$ cat config.mk
export PLATFORM = asap7
export DESIGN_NAME = rv32_issue_ctrl
export DESIGN_NICKNAME = d
export VERILOG_FILES = /design/src/rtl/rv32_issue_ctrl.sv
export SDC_FILE = /design/constraint.sdc
export NUM_CORES = 1
export LEC_CHECK = 0
export BUFFER_PORTS_ARGS = -buffer_cell BUFx2_ASAP7_75t_R
export CAP_MARGIN = 25
export CORE_MARGIN = 1
export CORE_UTILIZATION = 39
export CORNER = TC
export CTS_CLUSTER_DIAMETER = 40
export CTS_CLUSTER_SIZE = 8
export DETAILED_ROUTE_END_ITERATION = 7
export HOLD_SLACK_MARGIN = 5.0
export SYNTH_ARGS = -nofsm -noshare
export SYNTH_HDL_FRONTEND = slang
export SYNTH_SLANG_ARGS = --single-unit
$ cat constraint.sdc
# times in ps, capacitances in fF
create_clock -name clk -period 890 [get_ports clk]
set_input_delay 178 -clock clk [delete_from_list [all_inputs] [get_ports clk]]
set_output_delay 178 -clock clk [all_outputs]
set_load 2 [all_outputs]
$ cat src/rtl/rv32_issue_ctrl.sv
// Decode-stage issue controller for the RV32 pipeline.
// Tracks in-flight register writes in a 3-slot scoreboard (EX, MEM, WB).
// Each cycle it decides issue/stall/kill for the decoded instruction and
// picks the operand bypass source. It also keeps a saturating count of
// hazard-stall cycles for performance monitoring.
module rv32_issue_ctrl #(
    parameter bit BYPASS_EN = 1'b1,
    parameter int CNT_W     = 16
) (
    input  logic             clk,
    input  logic             resetn,
    input  logic             dec_valid,
    input  logic [4:0]       dec_rs1,
    input  logic [4:0]       dec_rs2,
    input  logic [1:0]       dec_use_rs,
    input  logic [4:0]       dec_rd,
    input  logic             dec_wb,
    input  logic             dec_late,
    input  logic             ex_flush,
    input  logic             stall_ext,
    input  logic             cnt_clr,
    output logic             dec_issue,
    output logic             dec_stall,
    output logic [1:0]       fwd_rs1,
    output logic [1:0]       fwd_rs2,
    output logic [CNT_W-1:0] stall_cnt
);

    // One in-flight register write; late = result only exists after memory.
    typedef struct packed {
        logic       v;
        logic [4:0] rd;
        logic       late;
    } slot_t;

    typedef enum logic [1:0] {
        FWD_RF  = 2'd0,
        FWD_EX  = 2'd1,
        FWD_MEM = 2'd2,
        FWD_WB  = 2'd3
    } fwd_e;

    slot_t            ex_q, mem_q, wb_q;
    slot_t            ex_d, mem_d, wb_d;
    logic [CNT_W-1:0] cnt_q, cnt_d;

    logic             haz_rs1, haz_rs2, hazard;
    logic [1:0]       raw_fwd1, raw_fwd2;

    // x0 is hard-wired to zero, so it never has a producer to wait on.
    function automatic logic slot_hit(slot_t s, logic [4:0] rs, logic rd_en);
        return s.v && (s.rd == rs) && (rs != 5'd0) && rd_en;
    endfunction

    // Youngest match wins; returns {hazard, forward source}.
    function automatic logic [2:0] resolve(slot_t ex, slot_t mem, slot_t wb,
                                           logic [4:0] rs, logic rd_en);
        logic haz;
        fwd_e fwd;
        haz = 1'b0;
        fwd = FWD_RF;
        if (slot_hit(ex, rs, rd_en)) begin
            // A load in EX has no result yet: that is the load-use bubble.
            if (!BYPASS_EN || ex.late) haz = 1'b1;
            else                       fwd = FWD_EX;
        end else if (slot_hit(mem, rs, rd_en)) begin
            if (!BYPASS_EN) haz = 1'b1;
            else            fwd = FWD_MEM;
        end else if (slot_hit(wb, rs, rd_en)) begin
            if (!BYPASS_EN) haz = 1'b1;
            else            fwd = FWD_WB;
        end
        return {haz, fwd};
    endfunction

    // Hazard detection, issue/stall decision and bypass selection.
    always_comb begin
        {haz_rs1, raw_fwd1} = resolve(ex_q, mem_q, wb_q, dec_rs1, dec_use_rs[0]);
        {haz_rs2, raw_fwd2} = resolve(ex_q, mem_q, wb_q, dec_rs2, dec_use_rs[1]);
        hazard    = dec_valid & (haz_rs1 | haz_rs2);
        dec_issue = dec_valid & ~hazard & ~stall_ext & ~ex_flush;
        // A flushed instruction is being killed, so it is not held.
        dec_stall = stall_ext | (hazard & ~ex_flush);
        fwd_rs1   = dec_valid ? raw_fwd1 : 2'd0;
        fwd_rs2   = dec_valid ? raw_fwd2 : 2'd0;
    end

    // Scoreboard advance and stall-counter next state.
    always_comb begin
        // NOTE: every output of a combinational block gets a default first, so no path can infer a latch.
        ex_d  = ex_q;
        mem_d = mem_q;
        wb_d  = wb_q;
        cnt_d = cnt_q;
        if (!stall_ext) begin
            wb_d  = mem_q;
            mem_d = ex_q;
            // A stall or flush enters EX as a bubble; ex_flush leaves the
            // branch already in EX alone since it may write rd itself.
            ex_d  = '{v: dec_issue & dec_wb, rd: dec_rd, late: dec_late};
        end
        if (cnt_clr) begin
            cnt_d = '0;
        end else if (hazard && !ex_flush && !stall_ext && !(&cnt_q)) begin
            cnt_d = cnt_q + CNT_W'(1);
        end
    end

    // State registers; reset empties the scoreboard and clears the counter.
    always_ff @(posedge clk or negedge resetn) begin
        if (!resetn) begin
            ex_q  <= '0;
            mem_q <= '0;
            wb_q  <= '0;
            cnt_q <= '0;
        end else begin
            // NOTE: sequential state uses non-blocking assignments so every register samples pre-edge values.
            ex_q  <= ex_d;
            mem_q <= mem_d;
            wb_q  <= wb_d;
            cnt_q <= cnt_d;
        end
    end

    assign stall_cnt = cnt_q;

endmodule

---- After elaboration in Yosys (flattened, before gate mapping) ----
Cells that the tools add are included.
W data, S select, Z words.
storage, ports and cells
  register bits after elaboration ......... 35
  bits of input ports ..................... 25
  output and inout bits ................... 22
  logic and storage cells ................. 68
cells by class
  $add $sub $neg .......................... 1
  eq/ne operators ......................... 6
  mux-type cells .......................... 14
  bitwise logic cells ..................... 11
  reduce and logical (&&, ||, !) cells .... 28
operators by type and width
  kind                     count
  $mux W16                 2
  $eq A5 B5 Y1             6
  $logic_and A1 B1 Y1      21
  $add A16 B1 Y16 const B  1
  $mux W2                  8
  $reduce_and A16 Y1       1
  $reduce_bool A5 Y1       2
  $and A1 B1 Y1            6
  $mux W1                  4
  $logic_not A1 Y1         3
  $not A1 Y1               3
  $or A1 B1 Y1             2
  $reduce_bool A2 Y1       1

---- Longest topological paths before layout ----
Gate-level depths: netlist (run 1).
  depth in word-level cells ............... 12
  gate-level depth with buffers ........... 8
  gate-level depth less buffers ........... 6

---- Worst setup path after synthesis (run 1) ----
No wires, ideal clock.
  kind .................................... in2out
  from .................................... in dec_rs1[2]
  to ...................................... out dec_stall
  data arrival time ....................... 374.6 ps
  required time ........................... 712.0 ps
  path slack .............................. 337.4 ps
  stages on the path ...................... 7
  buffers on the path ..................... 1
  path through ............................ XOR2x2 > AND4x1 > AND4x1 > BUFx3 > NOR2x2 > OR4x1 > NAND2x1
between the ends
  longest elaborated chain between the ends .. 9
  elaborated cells on any way between the ends .. 10
  those cells by class .................... eq/ne (1); mux (1); bitwise (4); reduce/logical (4)
ends and longest elaborated chain
  item                                  RTL line  text
  start: declaration                    13        input logic [4:0] dec_rs1,
  $eq A5 B5 Y1                          52        return s.v && (s.rd == rs) && (rs != 5'd0) && rd_en;
  $logic_and A1 B1 Y1                   52
  $logic_and A1 B1 Y1 (*) (2 in a row)  52
  $mux W1 (*)                           62        if (slot_hit(ex, rs, rd_en)) begin
  $or A1 B1 Y1 (*)                      80        hazard = dec_valid & (haz_rs1 | haz_rs2);
  $and A1 B1 Y1 (*)                     80
  $and A1 B1 Y1 (*)                     83        dec_stall = stall_ext | (hazard & ~ex_flush);
  $or A1 B1 Y1 (*)                      83
  end: declaration                      23        output logic dec_stall,
Every way passes the cells marked *; elsewhere a longest branch is shown, timed or not.

---- Final worst setup path (run 1) ----
Same ends and word-level chain as after synthesis.

==> flow_metrics.tcl, run 1 <==
set metrics [dict create \
    status "finished clean" \
    rr_worst_depth 6 \
    core_um2 86.3 \
    htree_num_levels 2 \
    dieWidth_um 11.4 \
    holdCritStartpoint "stall_cnt[15]" \
    hpwl_um 547 \
    antenna-diode-count 0 \
    fin_ws_ps 239 \
    finClkSkew_ps 5.12 \
    critPathTopFamily "simple AND/OR/NAND/NOR gates" \
    min_to "stall_cnt[15]" \
    gp_congestion 0.551 \
    place_ws_ps 238 \
    drv_cap 0 \
    clock_path_buffers 2 \
    clkLatencyLatePin_ps 55 \
    period_share_pct 73.1 \
    slew_viol_final 0 \
    drtIter0Drc 47 \
    instances_no_fill 395 \
    dpl.cell_count 387 \
    grt-ovfl-total 0 \
    yosys.area.top_type "DFFASRHQNx1" \
    r2r-end "stall_cnt[15]" \
    yosys-top-cells-area "DFFASRHQNx1 38%, XOR2x2 14%, OA21x2 5.0%" \
    grt_pass1_vias 2398 \
    worstPathCellList "BUFx2, XOR2x2, AND4x1, AND4x1, NOR2x2, OR4x1, NAND2x1, BUFx2" \
    p_total_mw 0.0917 \
    tightest_slew_ps 159 \
    synth-warning-count 1 \
    yosysUniqueCellTypes 26 \
    num_vias 2529 \
    wl_per_cell_um 1.80 \
    hold_class "register to register" \
    critPathKind "input port to output pin" \
    startpoint_type "input port" \
    drive_above_1_share_pct 38.5 \
    end_kind "output pin" \
    drc 0 \
    slew_headroom_pct 50.4 \
    setup_tns_ps 0 \
    r2r-start "ex_q[2]" \
    period_needed_ps 651 \
    crit_buf_inv 2 \
    fmax_ghz 1.54 \
    holdPathStages 1 \
    synth-seq-cells 35 \
    mostFrequentLayoutCell "BUFx2" \
    cpMaxStageDelayCell "AND4x1" \
    num_rows 34 \
    drtAntennaViolNets 0 \
    syn-cell-area_um2 34.8 \
    clk_pin_slew_worst_paths_ps 37 \
    layout_common_cells "51 x BUFx2, 35 x DFFASRHQNx1, 35 x TIEHIx1, 32 x INVx1, 30 x XOR2x2" \
    ctsResizeCount 0 \
    port_buffers 46 \
    die_h_um 11.4 \
    hold_viol 0 \
    final_nets 351 \
    dpl_cell_area_um2 40.7 \
    rsz0062_at_grt "no" \
    wl_um 712 \
    synth_cells 250 \
    grt_first_pass_wirelength_mm 1.17 \
    cts_setup_buffers 0 \
    critPathMaxStageDelay_ps 61 \
    cts_tree "done" \
    cts_made_buffers 5 \
    design_area_um2 41.5 \
    cts-hold-fix-buffers 0 \
    cp.required_ps 712 \
    grt_max_degree 36 \
    dr.pass1.iters 3 \
    synth_area_per_cell_um2 0.139 \
    regToRegSetupSlack_ps 527 \
    crit_arrival_ps 473 \
    clock_sinks 35 \
    synth_top_area_share_pct 38.2 \
    areaGrowthSynthToFinish_pct 19.3 \
    die-area_um2 131 \
    finalSetupViolations 0 \
    cts_root_buf "BUFx2" \
    ios 47 \
    start_util_pct 40.3 \
    synth-seq-area-share_pct 38.2 \
    ir_worst_vdd_mv 0.581 \
    grt_usage_pct 6.85 \
    avgViaCountPerCell 6.40 \
    p_leak_nw 29.0 \
    powerDensity_nw_per_um2 2210 \
    cp_max_fo 18 \
]
[worst reg2reg max path, delay by kind of cell (launching register included)]
| family | cells | stage delay (ps) |
|---|---|---|
| AO/OA/AOI/OAI | 1 | 15 |
| XOR/XNOR | 1 | 40 |
| flip-flops | 1 | 77 |
| AND/OR/NAND/NOR | 4 | 212 |
[cells by family (layout without fill, tap and decap cells)]
| group | count (synthesis) | after routing | synth area share, % |
|---|---|---|---|
| buffers and inverters | 43 | 86 | 6.54 |
| AO/OA/AOI/OAI | 51 | 51 | 16.0 |
| other | 1 | 35 | 0.126 |
| XOR/XNOR | 32 | 32 | 14.8 |
| flip-flops | 35 | 35 | 38.2 |
| AND/OR/NAND/NOR | 88 | 88 | 24.4 |
[flip-flops by register name, summed over array words and instances, names as in the netlist]
signal and cells:
stall_cnt 16, mem_q 6, wb_q 6, ex_q 7
[cells in the mapped netlist]
library cell  count
AND3x1            5
OR5x1             8
XNOR2x2           2
NOR2x2            1
AO22x1            1
NAND2x1          12
AND4x1           13
OR4x1            12
NOR2x1           10
AOI211x1          1
OR4x2             1
OA211x2           5
DFFASRHQNx1      35
AND5x1            3
TIEHIx1           1
OA21x2           17
BUFx3             5
XOR2x2           30
OR3x1             7
AOI21x1          13
AO21x1            7
BUFx2             6
OAI21x1           7
INVx1            32
OR2x2             2
AND2x2           14
[routing by layer]
metal | vias to the layer above | track usage, % | wire length [µm]
M1 | 977 | - | -
M5 | 0 | 2.33 | 29
M6 | 0 | 0 | 0
M7 | - | 0 | 0
M3 | 118 | 13.4 | 341
M2 | 1403 | 15.7 | 299
M4 | 31 | 2.13 | 41
[layout make-up]
class	count	area, µm²
Clock inverter	2	0.175
Timing Repair Buffer	46	3.35
Fill cell	482	44.8
Clock buffer	6	0.569
Inverter	32	1.40
Sequential cell	35	13.3
Multi-Input combinational cell	171	19.2
Tap cell	68	1.98
Tie cell	35	1.53
[stage by stage]
stage | util [%] | hold WS [ps]
after floorplan | - | 59.5
after global placement | 47.2 | 62.1
after detailed placement | 47.2 | 61.9
after CTS | 48.1 | 60.0
after global routing | 48.1 | 62.8
final | 48.1 | 59.9
[power breakdown]
part           internal (mW)  switching (mW)  total [mW]
clock network         0.0116          0.0178      0.0294
logic                 0.0134          0.0100      0.0235
registers             0.0348         0.00390      0.0387
[worst max path at each step]
stage	startpoint	endpoint	slack [ps]	depth (start not counted)
floorplan	dec_rs1[2]	dec_stall	337	7
global placement	dec_rs1[0]	dec_stall	241	8
detailed placement	dec_rs1[2]	dec_stall	238	8
CTS	dec_rs1[2]	dec_stall	237	8
global route	dec_rs1[0]	dec_stall	227	8
finish	dec_rs1[2]	dec_stall	239	8
Note: power is estimated with default switching activity, not from simulation.
==> run 2, diff against run 1 <==
==> constraint.sdc (replaced) <==
# times in ps, capacitances in fF
create_clock -name clk -period 590 [get_ports clk]
set_input_delay 118 -clock clk [delete_from_list [all_inputs] [get_ports clk]]
set_output_delay 118 -clock clk [all_outputs]
set_load 2 [all_outputs]
==> flow_metrics.tcl, run 2 (same netlist as run 1, synthesis figures left out) <==
set metrics [dict create \
    clock_sinks 35 \
    r2r-start "ex_q[1]" \
    cts_setup_buffers 0 \
    pwr-share-clk_pct 31.9 \
    die-area_um2 131 \
    grt_pass1_vias 2338 \
    cts_root_buf "BUFx2" \
    clock_path_buffers 2 \
    ir_worst_vdd_mv 0.952 \
    finClkSkew_ps 5.46 \
    switching_share_pct 34.7 \
    p_int_mw 0.0904 \
    slew_headroom_pct 48.5 \
    antenna-diode-count 0 \
    cts_made_buffers 5 \
    tightest_slew_ps 165 \
    fmax_ghz 1.99 \
    cts_tree "done" \
    cts-hold-fix-buffers 0 \
    layout_common_cells "51 x BUFx2, 35 x DFFASRHQNx1, 35 x TIEHIx1, 32 x INVx1, 30 x XOR2x2" \
    die_h_um 11.4 \
    clkLatencyLatePin_ps 55 \
    powerDensity_nw_per_um2 3330 \
    clk_pin_slew_worst_paths_ps 37 \
    num_rows 34 \
    core_um2 86.3 \
    hold_viol 0 \
    startpoint_type "input port" \
    rr_worst_depth 7 \
    largest_reg_flops 16 \
    period_share_pct 85.3 \
    htree_num_levels 2 \
    seqPwrFrac_pct 42.3 \
    port_buffers 46 \
    num_vias 2536 \
    hold_ws_ps 60.2 \
    avgViaCountPerCell 6.39 \
    postLayoutCoreUtil_pct 48.3 \
    critPathMaxStageDelay_ps 63 \
    ios 47 \
    cp_max_fo 17 \
    worstPathCellList "BUFx2, XOR2x2, AND4x1, AND4x1, NOR2x2, BUFx3, OA21x2, BUFx2" \
    p_leak_nw 29.3 \
    drtAntennaViolNets 0 \
    crit_end "dec_issue" \
    mostFrequentLayoutCell "BUFx2" \
    p_switching_mw 0.0480 \
    hold_class "register to register" \
    end_kind "output pin" \
    start_util_pct 40.3 \
    setup_tns_ps 0 \
    final_nets 353 \
    slew_viol_final 0 \
    cp.required_ps 472 \
    drc 0 \
    wl_um 731 \
    ctsResizeCount 0 \
    regToRegSetupSlack_ps 228 \
    drive_above_1_share_pct 38.9 \
    wl_per_cell_um 1.84 \
    crit_start "dec_rs1[0]" \
    p_total_mw 0.138 \
    cpMaxStageDelayCell "AND4x1" \
    dr.pass1.iters 5 \
    dieWidth_um 11.4 \
    areaGrowthSynthToFinish_pct 19.8 \
    drv_cap 0 \
    critPathKind "input port to output pin" \
    grt_max_degree 36 \
    finalSetupViolations 0 \
    hpwl_um 547 \
    grt_first_pass_wirelength_mm 1.17 \
    r2r-end "stall_cnt[15]" \
    grt_usage_pct 6.85 \
    crit_arrival_ps 385 \
    status "finished clean" \
    drtIter0Drc 58 \
    holdPathStages 1 \
    period_needed_ps 503 \
    combPwrFrac_pct 25.8 \
    grt-ovfl-total 0 \
    rsz0062_at_grt "no" \
    gp_congestion 0.554 \
]
-- run 2: cell count changes in the layout (fill, tap and decap cells not counted) --
cell | previous run | this run
BUFx3 | 0 | 2
-- run 2: worst max-delay path, delay by kind of cell --
family	cells	cell delay, ps
xor+xnor	1	35
buf+inv	3	80
simple gates	3	113
compound gates	1	35
-- run 2: worst min path at each step --
| stage | start | endpoint | slack, ps |
|---|---|---|---|
| floorplan | stall_cnt[15] | stall_cnt[15] | 59 |
| global placement | stall_cnt[15] | stall_cnt[15] | 62 |
| detailed placement | stall_cnt[15] | stall_cnt[15] | 63 |
| CTS | stall_cnt[15] | stall_cnt[15] | 61 |
| global route | stall_cnt[15] | stall_cnt[15] | 65 |
| finish | stall_cnt[15] | stall_cnt[15] | 60 |
-- run 2: per-stage QoR --
stage	area, µm²	std cells	setup slack [ps]
floorplan	36.2	284	157
global placement	40.9	389	91.2
detailed placement	40.9	389	87.4
CTS	41.6	397	85.4
global route	41.6	397	71.8
finish	41.6	397	86.7
-- run 2: final cells by class --
type / instances / area, µm²
tap: 68 / 1.98
fill: 476 / 44.6
multi-input combinational: 171 / 19.2
clock inverter: 2 / 0.175
sequential: 35 / 13.3
tie: 35 / 1.53
inverter: 32 / 1.40
timing repair buffer: 48 / 3.53
clock buffer: 6 / 0.569
-- run 2: routing by layer --
layer,vias up,routed length [µm],global-route usage [%]
M1,981,-,-
M2,1418,311,16.4
M3,106,349,13.2
M4,31,41,1.86
M5,0,28,2.11
M6,0,0,0
M7,-,0,0
-- run 2: power groups by stage --
| stage | Combinational (mW) | Sequential, mW | Clock, mW |
|---|---|---|---|
| after floorplan | 0.0287 | 0.0587 | 0 |
| after global placement | 0.0356 | 0.0603 | 0 |
| after detailed placement | 0.0357 | 0.0603 | 0 |
| after CTS | 0.0358 | 0.0586 | 0.0453 |
| after global routing | 0.0376 | 0.0589 | 0.0474 |
| final | 0.0357 | 0.0586 | 0.0442 |
==> run 3, diff against run 2 <==
--- a/config.mk
+++ b/config.mk
@@ -14,6 +14,7 @@
 export CTS_CLUSTER_SIZE = 8
 export DETAILED_ROUTE_END_ITERATION = 7
 export HOLD_SLACK_MARGIN = 5.0
+export REMOVE_ABC_BUFFERS = 1
 export SYNTH_ARGS = -nofsm -noshare
 export SYNTH_HDL_FRONTEND = slang
 export SYNTH_SLANG_ARGS = --single-unit
==> flow_metrics.tcl, run 3 (same netlist as run 1, synthesis figures left out) <==
set metrics [dict create \
    status "finished clean" \
    die-area_um2 131 \
    cts-hold-fix-buffers 0 \
    final_nets 352 \
    fillers 485 \
    grt-ovfl-total 0 \
    drtIter0Drc 96 \
    layout_common_cells "51 x BUFx2, 35 x DFFASRHQNx1, 35 x TIEHIx1, 32 x INVx1, 30 x XOR2x2" \
    clock_path_buffers 2 \
    dr_wl_m4_um 35 \
    grt_max_degree 36 \
    drv_cap 0 \
    num_rows 34 \
    grt_first_pass_wirelength_mm 1.15 \
    rsz0062_at_grt "no" \
    cts_tree "done" \
    design_area_um2 41.5 \
    cts_setup_buffers 0 \
    avgViaCountPerCell 6.23 \
    die_h_um 11.4 \
    fmax_ghz 1.90 \
    dpl.cell_count 388 \
    hpwl_um 534 \
    clkLatencyLatePin_ps 52 \
    port_buffers 46 \
    end_kind "output pin" \
    hold_viol 0 \
    largest_reg_flops 16 \
    period_needed_ps 526 \
    drive_above_1_share_pct 38.5 \
    core_um2 86.3 \
    wl_m3_um 304 \
    r2r-start "ex_q[1]" \
    r2r-end "stall_cnt[15]" \
    ctsResizeCount 0 \
    instances_no_fill 395 \
    htree_num_levels 2 \
    grt_pass1_vias 2337 \
    dpl_cell_area_um2 40.8 \
    holdPathStages 1 \
    num_vias 2459 \
    grt_usage_pct 6.70 \
    dr.pass1.iters 3 \
    rr_worst_depth 6 \
    regToRegSetupSlack_ps 229 \
    cts_root_buf "BUFx2" \
    place_ws_ps 62.8 \
    slew_headroom_pct 52.1 \
    wl_per_cell_um 1.75 \
    critPathKind "input port to output pin" \
    drc 0 \
    ios 47 \
    highest_layer "M5" \
    gp_congestion 0.542 \
    start_util_pct 40.3 \
    cp.required_ps 472 \
    p_total_mw 0.139 \
    holdCritStartpoint "stall_cnt[15]" \
    drt-m2-wl_um 314 \
    period_share_pct 89.2 \
    wl_um 691 \
    drtAntennaViolNets 0 \
    clock_sinks 35 \
    dieWidth_um 11.4 \
    ir_worst_vdd_mv 0.965 \
    cts_made_buffers 5 \
    finClkSkew_ps 5.62 \
    powerDensity_nw_per_um2 3340 \
    hold_ws_ps 61.2 \
    setup_tns_ps 0 \
    postLayoutCoreUtil_pct 48.2 \
    startpoint_type "input port" \
    fin_ws_ps 63.9 \
    cp_max_fo 18 \
    hold_class "register to register" \
    p_leak_nw 29.1 \
    min_to "stall_cnt[15]" \
    antenna-diode-count 0 \
    slew_viol_final 0 \
    crit_arrival_ps 408 \
    finalSetupViolations 0 \
    areaGrowthSynthToFinish_pct 19.5 \
    mostFrequentLayoutCell "BUFx2" \
    clk_pin_slew_worst_paths_ps 30 \
    tightest_slew_ps 153 \
]
run 3: changes by cell type in the layout (fill, tap and decap cells not counted), sizes merged:
cell  change
INV       -2
run 3: worst max path at each step:
stage,cells past startpoint,endpoint,start
2_1_floorplan,6,dec_stall,dec_rs1[2]
3_3_place_gp,8,dec_stall,dec_rs1[2]
3_5_place_dp,8,dec_stall,dec_rs2[0]
4_1_cts,8,dec_stall,dec_rs1[2]
5_1_grt,7,dec_stall,ex_q[3]
6_report,8,dec_stall,dec_rs1[1]
run 3: final cells by class:
| cell class | count | area, µm² | share of cell area (%) |
|---|---|---|---|
| clock buffer | 7 | 0.744 | 1.79 |
| inverter | 32 | 1.40 | 3.37 |
| multi-input combinational | 171 | 19.2 | 46.2 |
| sequential | 35 | 13.3 | 31.9 |
| tap | 68 | 1.98 | 4.77 |
| tie | 35 | 1.53 | 3.69 |
| timing repair buffer | 47 | 3.44 | 8.28 |
run 3: power by group:
part,total [mW],switching [mW],internal (mW)
Combinational,0.0355,0.0151,0.0204
Clock,0.0446,0.0232,0.0214
Sequential,0.0585,0.00585,0.0526
Total,0.139,0.0442,0.0944
run 3: critical path, stage by stage:
cell and delay [ps]:
BUFx2 22, XOR2x2 36, AND4x1 30, AND4x1 61, NOR2x2 52, OR4x1 50
NAND2x1 13, BUFx2 24
run 3: routing by layer:
metal  vias up  track usage [%]
M7           -                0
M6           0                0
M3         101             11.5
M4          31             1.62
M5           0             2.80
M1         978                -
M2        1349             17.2
